[config.mk]
export PLATFORM = ihp-sg13g2
export DESIGN_NAME = frame_rd_burst_gen_flat
export DESIGN_NICKNAME = d
export VERILOG_FILES = /design/src/rtl/frame_rd_burst_gen_pkg.sv /design/src/rtl/frame_rd_burst_gen_if.sv /design/src/rtl/frame_rd_burst_gen_vs_edge_det.sv /design/src/rtl/frame_rd_burst_gen.sv /design/src/flat_wrapper.sv
export SDC_FILE = /design/constraint.sdc
export NUM_CORES = 1
export LEC_CHECK = 0
export ABC_CLOCK_PERIOD_IN_PS = 2450
export BUFFER_PORTS_ARGS = -buffer_cell sg13g2_buf_1
export CORE_UTILIZATION = 60
export CTS_BUF_LIST = sg13g2_buf_16
export DETAILED_ROUTE_END_ITERATION = 10
export PLACE_DENSITY_LB_ADDON = 0.08
export SLEW_MARGIN = 20
export SYNTH_ARGS = -nofsm -noshare
export SYNTH_HDL_FRONTEND = slang
export SYNTH_SLANG_ARGS = --single-unit
[constraint.sdc]
create_clock -name scaler_clk -period 2.45 [get_ports scaler_clk]
set_clock_uncertainty 0.05 [all_clocks]
set_input_delay 0.245 -clock scaler_clk [delete_from_list [all_inputs] [get_ports scaler_clk]]
set_output_delay 0.245 -clock scaler_clk [all_outputs]
set_load 0.05 [all_outputs]
[src/rtl/frame_rd_burst_gen_pkg.sv]
// -----------------------------------------------------------------------------
// frame_rd_burst_gen_pkg
//   Shared definitions for the frame-buffer read engine. The sensor-side write
//   generator uses the same definitions.
//   - rd_state_t   : FSM state encoding (IDLE / ISSUE / DONE)
//   - DEF_*        : default frame geometry and bus widths, so that the read
//                    and write paths agree on the frame layout
//   - burst_len()  : length of the next burst, min(max_len, remaining)
// -----------------------------------------------------------------------------
package frame_rd_burst_gen_pkg;

   typedef enum logic [1:0] {
      ST_IDLE  = 2'd0,
      ST_ISSUE = 2'd1,
      ST_DONE  = 2'd2
   } rd_state_t;

   localparam int DEF_ADDR_BITS   = 25;
   localparam int DEF_LINE_WORDS  = 1920;
   localparam int DEF_LINES       = 1080;
   localparam int DEF_LINE_STRIDE = 2048;
   localparam int DEF_BURST_LEN   = 64;
   localparam int DEF_LEN_BITS    = 7;

   // Words in the next burst: a full burst, or whatever is left of the line.
   function automatic int burst_len(input int remaining, input int max_len);
      return (remaining < max_len) ? remaining : max_len;
   endfunction

endpackage

[src/rtl/frame_rd_burst_gen_if.sv]
// -----------------------------------------------------------------------------
// frame_rd_burst_gen_if
//   Burst read command channel toward the memory controller.
//   cmd_valid : command present (held until accepted)
//   cmd_ready : controller accepts when high together with cmd_valid
//   cmd_addr  : start word address of the burst
//   cmd_len   : words in the burst, 1..BURST_LEN
//   Modports: master (the engine) drives the command; slave (the controller)
//   drives ready.
// -----------------------------------------------------------------------------
interface frame_rd_burst_gen_if
   import frame_rd_burst_gen_pkg::*;
#(
   parameter int ADDR_BITS = DEF_ADDR_BITS,
   parameter int LEN_BITS  = DEF_LEN_BITS
) ();

   logic                 cmd_valid;
   logic                 cmd_ready;
   logic [ADDR_BITS-1:0] cmd_addr;
   logic [LEN_BITS-1:0]  cmd_len;

   modport master (
      output cmd_valid,
      output cmd_addr,
      output cmd_len,
      input  cmd_ready
   );

   modport slave (
      input  cmd_valid,
      input  cmd_addr,
      input  cmd_len,
      output cmd_ready
   );

endinterface

[src/rtl/frame_rd_burst_gen_vs_edge_det.sv]
// -----------------------------------------------------------------------------
// rd_vs_edge_det
//   Registered rising-edge detector for a frame sync that is already synchronous
//   to clk. The delayed copy is registered and the edge is decoded
//   combinationally, so rise is high in the first cycle din is seen high.
//   Ports:
//     clk  : clock
//     rst  : asynchronous, active-high reset (delayed copy cleared)
//     din  : level input (frame sync)
//     rise : din & ~din_delayed
// -----------------------------------------------------------------------------
module rd_vs_edge_det (
   input  logic clk,
   input  logic rst,
   input  logic din,
   output logic rise
);

   logic din_d;

   // NOTE: state is written with non-blocking assignments so every register
   // samples pre-edge values, independent of the order of the always blocks.
   always_ff @(posedge clk or posedge rst) begin
      if (rst) din_d <= 1'b0;
      else     din_d <= din;
   end

   assign rise = din & ~din_d;

endmodule

[src/rtl/frame_rd_burst_gen.sv]
// -----------------------------------------------------------------------------
// frame_rd_burst_gen
//   Read-side frame fetch engine for the scaler path. A rising edge of
//   scaler_vs (while enabled) latches frame_base. The engine then walks the
//   frame line by line and issues burst read commands of at most BURST_LEN
//   words. Line starts advance by LINE_STRIDE through an accumulator. All
//   addresses wrap modulo 2^ADDR_BITS.
//   Ports:
//     scaler_clk  : sole clock
//     scaler_rst  : asynchronous, active-high reset
//     enable      : when low, no new frame starts. If it drops during a frame,
//                   the frame is abandoned once the pending command is accepted.
//     scaler_vs   : frame sync; a rising edge starts a frame
//     frame_base  : frame start address, sampled on the vs edge
//     cmd         : burst command channel (master side)
//     frame_busy  : high from frame start until the DONE cycle inclusive
//     frame_done  : one-cycle pulse after the last command of a frame is accepted
//     vs_overrun  : one-cycle pulse when a vs edge arrives mid-frame
// -----------------------------------------------------------------------------
module frame_rd_burst_gen
   import frame_rd_burst_gen_pkg::*;
#(
   parameter int ADDR_BITS   = DEF_ADDR_BITS,
   parameter int LINE_WORDS  = DEF_LINE_WORDS,
   parameter int LINES       = DEF_LINES,
   parameter int LINE_STRIDE = DEF_LINE_STRIDE,
   parameter int BURST_LEN   = DEF_BURST_LEN,
   parameter int LEN_BITS    = DEF_LEN_BITS
) (
   input  logic                  scaler_clk,
   input  logic                  scaler_rst,
   input  logic                  enable,
   input  logic                  scaler_vs,
   input  logic [ADDR_BITS-1:0]  frame_base,
   frame_rd_burst_gen_if.master  cmd,
   output logic                  frame_busy,
   output logic                  frame_done,
   output logic                  vs_overrun
);

   localparam int WC_BITS = $clog2(LINE_WORDS + 1);
   localparam int LC_BITS = $clog2(LINES + 1);

   rd_state_t            state;
   logic [ADDR_BITS-1:0] line_addr;   // start address of the current line
   logic [WC_BITS-1:0]   word_cnt;    // words of the current line already issued
   logic [LC_BITS-1:0]   line_cnt;    // lines of the frame already completed

   logic                 vs_rise;
   logic                 frame_start;
   logic                 handshake;
   logic [31:0]          wc_sum;
   logic                 line_end;
   logic                 last_line;
   logic [ADDR_BITS-1:0] next_line_addr;
   logic [LEN_BITS-1:0]  first_len;
   logic [LEN_BITS-1:0]  rem_len;

   rd_vs_edge_det u_vs_edge (
      .clk  (scaler_clk),
      .rst  (scaler_rst),
      .din  (scaler_vs),
      .rise (vs_rise)
   );

   // A new frame may start from IDLE or straight from DONE, so an edge that
   // coincides with the frame_done cycle is not lost.
   assign frame_start    = vs_rise & enable & (state != ST_ISSUE);
   assign handshake      = cmd.cmd_valid & cmd.cmd_ready;

   // cmd_addr doubles as the running word address within the line.
   assign wc_sum         = 32'(word_cnt) + 32'(cmd.cmd_len);
   assign line_end       = (wc_sum == 32'(LINE_WORDS));
   assign last_line      = (line_cnt == LC_BITS'(LINES - 1));
   assign next_line_addr = line_addr + ADDR_BITS'(LINE_STRIDE);
   assign first_len      = LEN_BITS'(burst_len(LINE_WORDS, BURST_LEN));
   assign rem_len        = LEN_BITS'(burst_len(LINE_WORDS - int'(wc_sum), BURST_LEN));

   always_ff @(posedge scaler_clk or posedge scaler_rst) begin
      if (scaler_rst) begin
         state         <= ST_IDLE;
         line_addr     <= '0;
         word_cnt      <= '0;
         line_cnt      <= '0;
         cmd.cmd_valid <= 1'b0;
         cmd.cmd_addr  <= '0;
         cmd.cmd_len   <= '0;
         frame_busy    <= 1'b0;
         frame_done    <= 1'b0;
         vs_overrun    <= 1'b0;
      end else begin
         frame_done <= 1'b0;
         vs_overrun <= 1'b0;

         if (frame_start) begin
            state         <= ST_ISSUE;
            line_addr     <= frame_base;
            word_cnt      <= '0;
            line_cnt      <= '0;
            cmd.cmd_valid <= 1'b1;
            cmd.cmd_addr  <= frame_base;
            cmd.cmd_len   <= first_len;
            frame_busy    <= 1'b1;
         end else begin
            case (state)
               ST_IDLE: ;

               ST_ISSUE: begin
                  // Mid-frame edges are reported and dropped.
                  if (vs_rise) vs_overrun <= 1'b1;

                  // A stalled command keeps addr/len; it never retracts, even
                  // if enable drops. The abort takes effect at the handshake.
                  if (handshake) begin
                     if (!enable) begin
                        state         <= ST_IDLE;
                        cmd.cmd_valid <= 1'b0;
                        frame_busy    <= 1'b0;
                     end else if (line_end) begin
                        word_cnt  <= '0;
                        line_cnt  <= line_cnt + 1'b1;
                        line_addr <= next_line_addr;
                        if (last_line) begin
                           state         <= ST_DONE;
                           cmd.cmd_valid <= 1'b0;
                           frame_done    <= 1'b1;
                        end else begin
                           cmd.cmd_addr <= next_line_addr;
                           cmd.cmd_len  <= first_len;
                        end
                     end else begin
                        word_cnt     <= WC_BITS'(wc_sum);
                        cmd.cmd_addr <= cmd.cmd_addr + ADDR_BITS'(cmd.cmd_len);
                        cmd.cmd_len  <= rem_len;
                     end
                  end
               end

               ST_DONE: begin
                  state      <= ST_IDLE;
                  frame_busy <= 1'b0;
               end

               default: begin
                  state         <= ST_IDLE;
                  cmd.cmd_valid <= 1'b0;
                  frame_busy    <= 1'b0;
               end
            endcase
         end
      end
   end

endmodule
[src/flat_wrapper.sv]
// flat-port wrapper written by rule: the top's interface ports become plain ports
module frame_rd_burst_gen_flat import frame_rd_burst_gen_pkg::*;
#(
   parameter int ADDR_BITS   = DEF_ADDR_BITS,
   parameter int LINE_WORDS  = DEF_LINE_WORDS,
   parameter int LINES       = DEF_LINES,
   parameter int LINE_STRIDE = DEF_LINE_STRIDE,
   parameter int BURST_LEN   = DEF_BURST_LEN,
   parameter int LEN_BITS    = DEF_LEN_BITS
)
  (scaler_clk, scaler_rst, enable, scaler_vs, frame_base, frame_busy, frame_done, vs_overrun, cmd_cmd_valid, cmd_cmd_addr, cmd_cmd_len, cmd_cmd_ready);
  frame_rd_burst_gen_if #(.ADDR_BITS(ADDR_BITS), .LEN_BITS(LEN_BITS)) cmd_i ();
  input  logic scaler_clk;
  input  logic scaler_rst;
  input  logic enable;
  input  logic scaler_vs;
  input  logic [ADDR_BITS-1:0] frame_base;
  output logic frame_busy;
  output logic frame_done;
  output logic vs_overrun;
  output wire logic [$bits(cmd_i.cmd_valid)-1:0] cmd_cmd_valid;
  output wire logic [$bits(cmd_i.cmd_addr)-1:0] cmd_cmd_addr;
  output wire logic [$bits(cmd_i.cmd_len)-1:0] cmd_cmd_len;
  input wire logic [$bits(cmd_i.cmd_ready)-1:0] cmd_cmd_ready;
  assign cmd_cmd_valid = cmd_i.cmd_valid;
  assign cmd_cmd_addr = cmd_i.cmd_addr;
  assign cmd_cmd_len = cmd_i.cmd_len;
  assign cmd_i.cmd_ready = cmd_cmd_ready;
  frame_rd_burst_gen #(.ADDR_BITS(ADDR_BITS), .LINE_WORDS(LINE_WORDS), .LINES(LINES), .LINE_STRIDE(LINE_STRIDE), .BURST_LEN(BURST_LEN), .LEN_BITS(LEN_BITS)) u_core (.scaler_clk(scaler_clk), .scaler_rst(scaler_rst), .enable(enable), .scaler_vs(scaler_vs), .frame_base(frame_base), .cmd(cmd_i), .frame_busy(frame_busy), .frame_done(frame_done), .vs_overrun(vs_overrun));
endmodule
# After elaboration in Yosys (flattened, before gate mapping)
# Cells that the tools add are included.
# totals
regBits	86
inputBits	30
output_inout_bits	36
wordCells	99
# op_classes
addsub	5
magnitude_cmp	1
eq_ne	12
mux	53
bitwise	5
n_reduce_logical	12
# op_table
op	n
$mux 25	11
$mux 11	10
$mux 7	7
$eq 32x11->1 const B	1
$lt 32x8->1 const B	1
$add 25x12->25 const B	1
$add 25x7->25	1
$mux 1	17
$reduce_and 4->1	4
$sub 11x12->13 const A	1
$add 11x7->12	1
$add 11x1->11 const B	1
$eq 11x11->1 const B	1
$mux 2	5
$ne 4x2->1 const B	2
$reduce_bool 2->1	4
$ne 2x1->1 const B	3
$ne 3x2->1 const B	2
$reduce_and 3->1	2
$and 1x1->1	4
$pmux 1 s2	2
$pmux 2 s2	1
$ne 3x1->1 const B	1
$eq 2x1->1 const B	1
4 further kinds	4

# Logic depth before layout (Yosys ltp)
# Gate-level depths: netlist of the first run.
# logic_depth
depth_word	9
mapped_depth	14
depth_no_buf	9

# Hierarchy
# A second synthesis of the first run with hierarchy kept.
# hier_totals
hier_cells	736
area_unflattened_um2	11028.8
# modules_own_cells
module	instances	cells_each	area_per_inst_um2	seq_area_each_um2
frame_rd_burst_gen	1	733	10961.6	4164.0
rd_vs_edge_det	1	3	67.1	49.0

# Least setup slack after synthesis of the first run
# OpenSTA, ideal clock, no wires.
# synth_timing
path_kind	register -> register
start	register u_core.cmd.cmd_len[0] (netlist name)
end	register u_core.cmd.cmd_addr[20] (netlist name)
setup_time_ns	0.129
arrival_ns	1.980
required_time_ns	2.271
setup_slack_ns	0.290
path_stages_with_launch	14
n_path_buf	4
period_less_slack_ns	2.160
cell_sequence	dfrbpq_1 -> buf_8 -> a22oi_1 -> o21ai_1 -> buf_2 -> a221oi_1 -> or4_1 -> a21oi_1 -> nand4_1 -> buf_4 -> a21oi_2 -> buf_8 -> a22oi_1 -> o21ai_1
# synth_via
elab_chain_cells	7
word_cells_on_any_way	10
classes_between	add/sub: 2; eq/ne: 2; mux: 5; reduce/logical: 1
# synth_rtl
element	line	text
$add 11x7->12	frame_rd_burst_gen.sv:72	assign wc_sum = 32'(word_cnt) + 32'(cmd.cmd_len);
$eq 32x11->1	frame_rd_burst_gen.sv:73	assign line_end = (wc_sum == 32'(LINE_WORDS));
$mux 25	frame_rd_burst_gen.sv:119	end else if (line_end) begin
$mux 25	frame_rd_burst_gen.sv:115	if (!enable) begin
$mux 25	frame_rd_burst_gen.sv:114	if (handshake) begin
$mux 25	frame_rd_burst_gen.sv:105	case (state)
$mux 25	frame_rd_burst_gen.sv:95	if (frame_start) begin
# Parallel ways exist; a longest one is shown, timed or not. The select of a mux whose other input is x is not followed.
# A chain may end at the register's enable or synchronous reset.

# Final worst setup path of the first run
# layout_timing
start	register u_core.word_cnt[1]
end	register u_core.cmd.cmd_addr[8] (netlist name)
# layout_via
elab_chain_cells	7
word_cells_on_any_way	9
classes_between	add/sub: 1; eq/ne: 2; mux: 5; reduce/logical: 1
# layout_rtl
element	line	text
from (decl)	frame_rd_burst_gen.sv:46	logic [WC_BITS-1:0] word_cnt;
from (signal assigned)	frame_rd_burst_gen.sv:132	word_cnt <= WC_BITS'(wc_sum);
$add 11x7->12 *	frame_rd_burst_gen.sv:72	
$eq 32x11->1 *	frame_rd_burst_gen.sv:73	
$mux 25	frame_rd_burst_gen.sv:119	
$mux 25	frame_rd_burst_gen.sv:115	
$mux 25	frame_rd_burst_gen.sv:114	
$mux 25	frame_rd_burst_gen.sv:105	
$mux 25	frame_rd_burst_gen.sv:95	
# Every way passes the cells marked *; elsewhere a longest branch is shown, timed or not. The select of a mux whose other input is x is not followed.

==> results.toml, run 1 <==
[outcome]
status = "finished, violations left"
violations = "max-fanout violations"

[clock_network]
cts.path.max_buffers = 2
cts.hold.buffers_added = 0
clk_pin_slew_ps = 20
h-tree-depth = 4
cts_tree = "built"
clock-root-buffer = "buf_16"
cts_sinks = 86
cts_buffers = 17
clkLatencyLatePin_ps = 220

[global_routing]
grt_overflow = 0
grt_max_degree = 17
grt_pass1_wl_um = 34300
antenna_found_initial = 0
track_usage_pct = 10.3
first_global_vias = 5313

[synthesis]
ys.warnings.count = 1
synthDistinctLibCells = 35
avgSynthCellArea_um2 = 15.0
synth_top_area_share_pct = 39.7
synthCells = 709
yosys.area.top_type = "dfrbpq_1"
ys_top_cells_by_count = "88 x o21ai_1, 86 x dfrbpq_1, 67 x nand2_1, 64 x nor2_1, 43 x xnor2_1"
synth_nets = 739
ys_ff_latch = 86
synth-main-ff-cell = "dfrbpq_1"
synth.area.top_cells = "dfrbpq_1 40%, o21ai_1 7.5%, xnor2_1 5.9%"
seq_area_frac_synth_pct = 39.7
synth_area_um2 = 10600
synth_most_common_cell = "o21ai_1"

[worst_setup_path]
cp.arrival_ps = 2270
end_kind = "flip-flop"
cp-startpoint = "u_core.word_cnt[1]$_DFFE_PP0P_"
cp.required_ps = 2460
critical_path_class = "flip-flop to flip-flop"
reg2reg_from = "u_core.word_cnt[1]$_DFFE_PP0P_"
critPathMaxFanout = 8
start_kind = "flip-flop"

[sta]
fanout_violations = 1
tightest_slew_ps = 453
period_needed_ps = 2260
fmax_ghz = 0.443
rsz0062_at_grt = "true"
finalHoldViolations = 0
setup_viol = 0
fin_crit_sh_pct = 92.2
slew_headroom_pct = 81.9
fin_setup_tns_ps = 0
drv_slew = 0

[drt]
vias = 5384
wl_per_cell_um = 25.9
avgViaCountPerCell = 6.55
wl_metal4_um = 894
route.metal3.wl_um = 8980
drtPass1Iterations = 5
drtIter0Drc = 342
detail-route-antenna-nets = 0
topRoutingLayerUsed = "Metal4"
wl_metal2_um = 11400
drc_errors = 0
wl_um = 21300

[floorplanning]
initial_core_util_pct = 62.3
boundaryPins = 66
row_count = 34
die_w_um = 168
core_area_um2 = 17000
die-area_um2 = 28200
die_h_um = 168
well_tap_count = 0

[power]
peakVddDrop_mv = 6.57
p_per_area_nw_per_um2 = 472
p_leak_nw = 392
total_power_mw = 5.59

[layout]
register_area_um2 = 4210
final_layout_size_suffix_gt1_share_pct = 4.62
syn_to_final_growth_pct = 11.8
fin_nets = 844
antenna_cells = 0
fin_area_um2 = 11900
multi_input_area_um2 = 5570
fillers = 823

[placed_design]
place.detailed.hpwl_um = 16200
placement.cell_area_um2 = 10900
gp_congestion = 0.500
numPortBuffers = 65

[job]
maxCapViolations = 0

[hold_path]
hp-start = "scaler_vs"
min_path_type = "input port to flip-flop"
## sequential cells by signal, indices dropped and copies added, names as in the netlist
name,cells
u_core.cmd.cmd_addr,25
u_core.line_addr,25
u_core.line_cnt,11
u_core.word_cnt,11
u_core.cmd.cmd_len,7
u_core.state,2
u_core.cmd.cmd_valid,1
u_core.frame_busy,1
u_core.frame_done,1
u_core.u_vs_edge.din_d,1
u_core.vs_overrun,1
## critical path: stages (launching register included)
cell	delay, ps
dfrbpq_1	260
a22oi_1	110
o21ai_1	200
buf_2	160
buf_8	90
a221oi_1	100
nor3_2	140
xnor2_1	110
buf_2	120
and4_2	260
buf_1	210
a21oi_1	60
nand2b_1	100
a221oi_1	140
## timing repair
item	in CTS	in global routing
gates resized for setup	0	5
pin swaps	1	5
setup buffers	1	7
setup endpoints to repair	20	55
## layout make-up
cell class,count,share of cell area [%]
Inverter,34,1.56
Timing Repair Buffer,142,9.00
Clock buffer,17,6.50
Clock inverter,10,0.459
Sequential cell,86,35.5
Multi-Input combinational cell,533,46.9
## logic make-up after synthesis
group	share of synthesized area, %
AO/OA/AOI/OAI	17.0
AND/OR/NAND/NOR	21.5
flip-flops	39.7
XOR/XNOR	9.31
multiplexers	4.45
buffers and inverters	7.94
## stage by stage
step	setup WS [ps]	instances	hold WS [ps]	utilization (%)
6_report	192	822	85.1	69.6
3_3_place_gp	120	787	237	64.3
5_1_grt	-9.90	822	67.9	69.6
4_1_cts	32.0	815	72.6	69.2
2_1_floorplan	290	709	222	-
3_5_place_dp	-32.1	787	239	64.3
## power by group
part / switching (mW) / internal (mW)
clock: 0.469 / 1.01
combinational: 0.912 / 0.516
sequential: 0.285 / 2.40
## path summary, 6_finish.rpt
| check | to | slack (ps) | depth (start not counted) |
|---|---|---|---|
| setup / recovery | u_core.cmd.cmd_addr[8]$_DFFE_PP0P_ | 190 | 13 |
| hold / removal | u_core.u_vs_edge.din_d$_DFF_PP0_ | 90 | 1 |
| setup reg to reg | u_core.cmd.cmd_addr[8]$_DFFE_PP0P_ | 190 | 13 |
| hold reg to reg | u_core.line_cnt[10]$_DFFE_PP0P_ | 250 | 1 |
| max in group asynchronous | u_core.line_addr[1]$_DFFE_PP0P_ | 1390 | 5 |
| min in group asynchronous | u_core.line_addr[12]$_DFFE_PP0P_ | 340 | 2 |
## placed cells by master, fill, tap and decap left out, types with 11 or more instances in the layout
cell and count:
a21oi_1 28, a221oi_1 15, a22oi_1 40, and2_1 31
buf_1 133, buf_16 17, dfrbpq_1 86, inv_1 44
mux2_1 26, nand2_1 67, nand2b_1 11, nand3_1 16
nand4_1 13, nor2_1 64, nor3_1 15, o21ai_1 88
xnor2_1 43, xor2_1 25
## layer usage
metal   up-vias  global-route usage [%]
Metal2     2469                    27.2
Metal1     2737                       -
Metal4        0                   0.113
Metal5        -                       0
Metal3      178                    15.2
(Power assumes the default switching activity.)
==> run 2: changes to the inputs <==
--- a/config.mk
+++ b/config.mk
@@ -5,12 +5,12 @@
 export SDC_FILE = /design/constraint.sdc
 export NUM_CORES = 1
 export LEC_CHECK = 0
-export ABC_CLOCK_PERIOD_IN_PS = 2450
-export BUFFER_PORTS_ARGS = -buffer_cell sg13g2_buf_1
+export ABC_CLOCK_PERIOD_IN_PS = 2400
+export BUFFER_PORTS_ARGS = -buffer_cell sg13g2_buf_2
 export CORE_UTILIZATION = 60
 export CTS_BUF_LIST = sg13g2_buf_16
 export DETAILED_ROUTE_END_ITERATION = 10
-export PLACE_DENSITY_LB_ADDON = 0.08
+export PLACE_DENSITY = 0.82
 export SLEW_MARGIN = 20
 export SYNTH_ARGS = -nofsm -noshare
 export SYNTH_HDL_FRONTEND = slang
==> constraint.sdc (replaced) <==
create_clock -name scaler_clk -period 2.4 [get_ports scaler_clk]
set_clock_uncertainty 0.05 [all_clocks]
set_input_delay 0.24 -clock scaler_clk [delete_from_list [all_inputs] [get_ports scaler_clk]]
set_output_delay 0.24 -clock scaler_clk [all_outputs]
set_load 0.05 [all_outputs]
==> results.toml, run 2 (synthesis results as in run 1) <==
[outcome]
status = "finished, violations left"
violations = "max-fanout violations"

[sta]
slew_headroom_pct = 85.2
fin_setup_tns_ps = 0
tightest_slew_ps = 370
timing.hold.ws_ps = 84.3
drv_slew = 0
finalHoldViolations = 0
rsz0062_at_grt = "false"
setup_viol = 0
fin_crit_sh_pct = 94.1
period_needed_ps = 2260
fmax_ghz = 0.443
fanout_violations = 1

[job]
maxCapViolations = 0

[clock_network]
cts_tree = "built"
clock-root-buffer = "buf_16"
cts_buffers = 17
cts.path.max_buffers = 2
h-tree-depth = 4
clkLatencyLatePin_ps = 210
cts_sinks = 86
cts.hold.buffers_added = 0
clk_pin_slew_ps = 30

[placed_design]
gp_congestion = 0.498
numPortBuffers = 65
place.detailed.hpwl_um = 16500
placement.cell_area_um2 = 11000

[layout]
syn_to_final_growth_pct = 12.8
fin_util_pct = 70.2
fillers = 795
multi_input_area_um2 = 5570
mostFrequentLayoutCell = "o21ai_1"
antenna_cells = 0
register_area_um2 = 4210
top_regs = "u_core.cmd.cmd_addr: 25 flops, u_core.line_addr: 25 flops"
layout_common_cells = "88 x o21ai_1, 86 x dfrbpq_1, 79 x buf_2"
fin_nets = 842
fin_area_um2 = 12000
final_layout_size_suffix_gt1_share_pct = 13.3

[drt]
vias = 5635
detail-route-antenna-nets = 0
avgViaCountPerCell = 6.87
wl_per_cell_um = 26.7
wl_um = 21900
drc_errors = 0
drtIter0Drc = 585
drtPass1Iterations = 5

[global_routing]
grt_max_degree = 17
first_global_vias = 5362
grt_overflow = 0
antenna_found_initial = 0
grt_pass1_wl_um = 35100
track_usage_pct = 10.6

[worst_setup_path]
rrSetupSlack_ps = 140
end_kind = "flip-flop"
cp-startpoint = "u_core.word_cnt[1]$_DFFE_PP0P_"
cp.arrival_ps = 2280
cp.required_ps = 2430
critical_path_class = "flip-flop to flip-flop"
start_kind = "flip-flop"
critPathMaxFanout = 7
reg2reg_to = "u_core.cmd.cmd_len[1]$_DFFE_PP0P_"
reg2reg_from = "u_core.word_cnt[1]$_DFFE_PP0P_"
rr_worst_depth = 14
crit_end = "u_core.cmd.cmd_len[1]$_DFFE_PP0P_"

[floorplanning]
die_w_um = 168
core_area_um2 = 17000
initial_core_util_pct = 62.3
die_h_um = 168
boundaryPins = 66
row_count = 34
die-area_um2 = 28200
well_tap_count = 0

[power]
p_per_area_nw_per_um2 = 485
peakVddDrop_mv = 5.86
p_leak_nw = 395
total_power_mw = 5.79

[hold_path]
min_path_type = "input port to flip-flop"
run 2: layout make-up:
cell class / instances / share of cell area (%)
clock inverters: 10 / 0.455
clock buffers: 17 / 6.45
flip-flops and latches: 86 / 35.2
multi-input cells: 533 / 46.6
inverters: 34 / 1.55
repair buffers: 140 / 9.76
run 2: worst min-delay path by stage:
stage                               startpoint                                to  cells past startpoint
2_1_floorplan  u_core.line_cnt[10]$_DFFE_PP0P_   u_core.line_cnt[10]$_DFFE_PP0P_                      1
5_1_grt                              scaler_vs  u_core.u_vs_edge.din_d$_DFF_PP0_                      1
3_5_place_dp   u_core.line_cnt[10]$_DFFE_PP0P_   u_core.line_cnt[10]$_DFFE_PP0P_                      1
4_1_cts                              scaler_vs  u_core.u_vs_edge.din_d$_DFF_PP0_                      1
3_3_place_gp   u_core.line_cnt[10]$_DFFE_PP0P_   u_core.line_cnt[10]$_DFFE_PP0P_                      1
6_report                             scaler_vs  u_core.u_vs_edge.din_d$_DFF_PP0_                      1
run 2: layer usage:
metal	routed length, um	vias up	GRT usage, %
Metal2	11200	2593	28.3
Metal1	-	2731	-
Metal4	1480	9	0.517
Metal3	9100	302	15.1
Metal5	49	-	0
run 2: critical path, stage by stage (launching register included):
cell	delay [ps]
dfrbpq_1	270
a22oi_1	120
o21ai_1	110
buf_2	120
buf_1	150
a221oi_1	130
nor3_2	150
xnor2_1	120
buf_2	130
nand4_1	130
buf_2	140
a21oi_2	160
buf_1	180
a21oi_1	60
o21ai_1	110
run 2: repair_timing:
item | in CTS | in global routing
resized for setup | 0 | 8
pin swaps | 1 | 3
setup endpoints to repair | 17 | 55
setup buffers | 1 | 6
endpoints found under the hold margin | 0 | 0
run 2: where the power goes:
part | switching, mW | total, mW | internal [mW]
sequential | 0.286 | 2.73 | 2.45
combinational | 0.968 | 1.55 | 0.581
clock | 0.477 | 1.51 | 1.03
total | 1.73 | 5.79 | 4.06
run 2: metrics by stage:
stage	instances	setup slack, ps
4_1_cts	814	21.8
3_3_place_gp	786	152
3_5_place_dp	786	-48.4
2_1_floorplan	709	240
5_1_grt	820	14.1
6_report	820	141
==> run 3: changes to the inputs <==
--- a/config.mk
+++ b/config.mk
@@ -7,10 +7,10 @@
 export LEC_CHECK = 0
 export ABC_CLOCK_PERIOD_IN_PS = 2400
 export BUFFER_PORTS_ARGS = -buffer_cell sg13g2_buf_2
-export CORE_UTILIZATION = 60
+export CORE_UTILIZATION = 55
 export CTS_BUF_LIST = sg13g2_buf_16
 export DETAILED_ROUTE_END_ITERATION = 10
-export PLACE_DENSITY = 0.82
+export PLACE_DENSITY = 0.76
 export SLEW_MARGIN = 20
 export SYNTH_ARGS = -nofsm -noshare
 export SYNTH_HDL_FRONTEND = slang
==> results.toml, run 3 (synthesis results as in run 1) <==
[worst_setup_path]
critical_path_class = "flip-flop to flip-flop"
cp.arrival_ps = 2280
end_kind = "flip-flop"
cp.required_ps = 2440
critPathMaxFanout = 8
reg2reg_from = "u_core.word_cnt[0]$_DFFE_PP0P_"
timing.critical_path.mode_cell = "buf_2"
max_stage_delay_ps = 230
rr_worst_depth = 15
start_kind = "flip-flop"
reg2reg_to = "u_core.cmd.cmd_addr[7]$_DFFE_PP0P_"
cp_slowest_cell = "dfrbpq_1"
cp-startpoint = "u_core.word_cnt[0]$_DFFE_PP0P_"
crit_chain = "a22oi_1 > o21ai_1 > buf_2 > buf_1 > a221oi_1 > nor3_2 > xnor2_1 > buf_2 > buf_1 > nand4_1 > buf_2 > buf_2 > mux2_1 > a22oi_1 > o21ai_1"
rrSetupSlack_ps = 160

[clock_network]
clkLatencyLatePin_ps = 210
cts_sinks = 86
clk_pin_slew_ps = 30
cts_buffers = 17
clock-root-buffer = "buf_16"
h-tree-depth = 4
cts_tree = "built"
cts.path.max_buffers = 2

[layout]
register_area_um2 = 4210
fillers = 958
antenna_cells = 0
layout_common_cells = "88 x o21ai_1, 86 x dfrbpq_1, 77 x buf_2"
final_layout_size_suffix_gt1_share_pct = 12.8
fin_nets = 845
multi_input_area_um2 = 5570
syn_to_final_growth_pct = 12.9
top_regs = "u_core.cmd.cmd_addr: 25 flops, u_core.line_addr: 25 flops"
mostFrequentLayoutCell = "o21ai_1"
fin_area_um2 = 12000

[global_routing]
track_usage_pct = 9.77
grt_pass1_wl_um = 34800
first_global_vias = 5316
grt_max_degree = 17
grt_overflow = 0
antenna_found_initial = 0

[outcome]
violations = "max-fanout violations"
status = "finished, violations left"

[drt]
detail-route-antenna-nets = 0
drtPass1Iterations = 5
drc_errors = 0
avgViaCountPerCell = 6.65
vias = 5469
wl_per_cell_um = 26.5
drtIter0Drc = 415
wl_um = 21800

[hold_path]
hp-start = "scaler_vs"
min_path_type = "input port to flip-flop"
worstHoldPathCells = 1
hold_end = "u_core.u_vs_edge.din_d$_DFF_PP0_"

[floorplanning]
die_h_um = 174
row_count = 36
well_tap_count = 0
core_area_um2 = 18800
die_w_um = 174
boundaryPins = 66
initial_core_util_pct = 56.4
die-area_um2 = 30200

[sta]
timing.hold.ws_ps = 79.7
drv_slew = 0
slew_headroom_pct = 81.8
rsz0062_at_grt = "false"
setup_viol = 0
fanout_violations = 1
period_needed_ps = 2240
fin_crit_sh_pct = 93.4
fin_setup_tns_ps = 0
finalHoldViolations = 0
tightest_slew_ps = 457
fmax_ghz = 0.446

[power]
p_leak_nw = 500
total_power_mw = 5.79
p_per_area_nw_per_um2 = 484
peakVddDrop_mv = 4.75

[placed_design]
numPortBuffers = 65
place.detailed.hpwl_um = 16400
placement.cell_area_um2 = 11000
gp_congestion = 0.512

[job]
maxCapViolations = 0
## run 3: layout make-up
class | instances | area share, %
Multi-Input combinational cell | 533 | 46.5
Sequential cell | 86 | 35.2
Timing Repair Buffer | 143 | 9.84
Clock buffer | 17 | 6.44
Inverter | 34 | 1.55
Clock inverter | 10 | 0.455
## run 3: power breakdown
group / total, mW / switching [mW] / internal [mW]
clock: 1.52 / 0.482 / 1.03
combinational: 1.54 / 0.960 / 0.583
sequential: 2.73 / 0.280 / 2.45
total: 5.79 / 1.72 / 4.06
## run 3: routing by layer
metal	track usage, %	vias up	routed length [um]
Metal5	0	-	24
Metal4	0.105	2	1050
Metal3	14.2	195	9040
Metal2	26.3	2526	11700
Metal1	-	2746	-
## run 3: how the worst max path moves through the flow
stage	to	cells after the start
after global routing	u_core.cmd.cmd_addr[7]$_DFFE_PP0P_	15
after CTS	u_core.cmd.cmd_addr[7]$_DFFE_PP0P_	13
after detailed placement	u_core.cmd.cmd_addr[11]$_DFFE_PP0P_	12
final	u_core.cmd.cmd_addr[7]$_DFFE_PP0P_	15
after global placement	u_core.cmd.cmd_addr[16]$_DFFE_PP0P_	11
after floorplan	u_core.cmd.cmd_addr[20]$_DFFE_PP0P_	13
## run 3: timing repair
item | CTS | global route
setup buffers | 1 | 9
hold buffers | 0 | 0
resized for setup | 0 | 6
endpoints found under the hold margin | 0 | 0
pin swaps | 0 | 7
endpoints found under the setup margin | 1 | 49
## run 3: critical path: cells and delay by family (launching register included)
family / cells / cell delay (ps)
multiplexers: 1 / 150
AO/OA/AOI/OAI: 5 / 520
buffers and inverters: 6 / 790
flip-flops: 1 / 230
XOR/XNOR: 1 / 120
AND/OR/NAND/NOR: 2 / 260
## run 3: stage by stage
stage | instances | utilization, % | worst slack, ps
6_report | 823 | 63.6 | 158
5_1_grt | 823 | 63.6 | 9.82
4_1_cts | 814 | 63.1 | 69.9
3_5_place_dp | 786 | 58.7 | 33.9
3_3_place_gp | 786 | 58.7 | 162
2_1_floorplan | 709 | - | 240
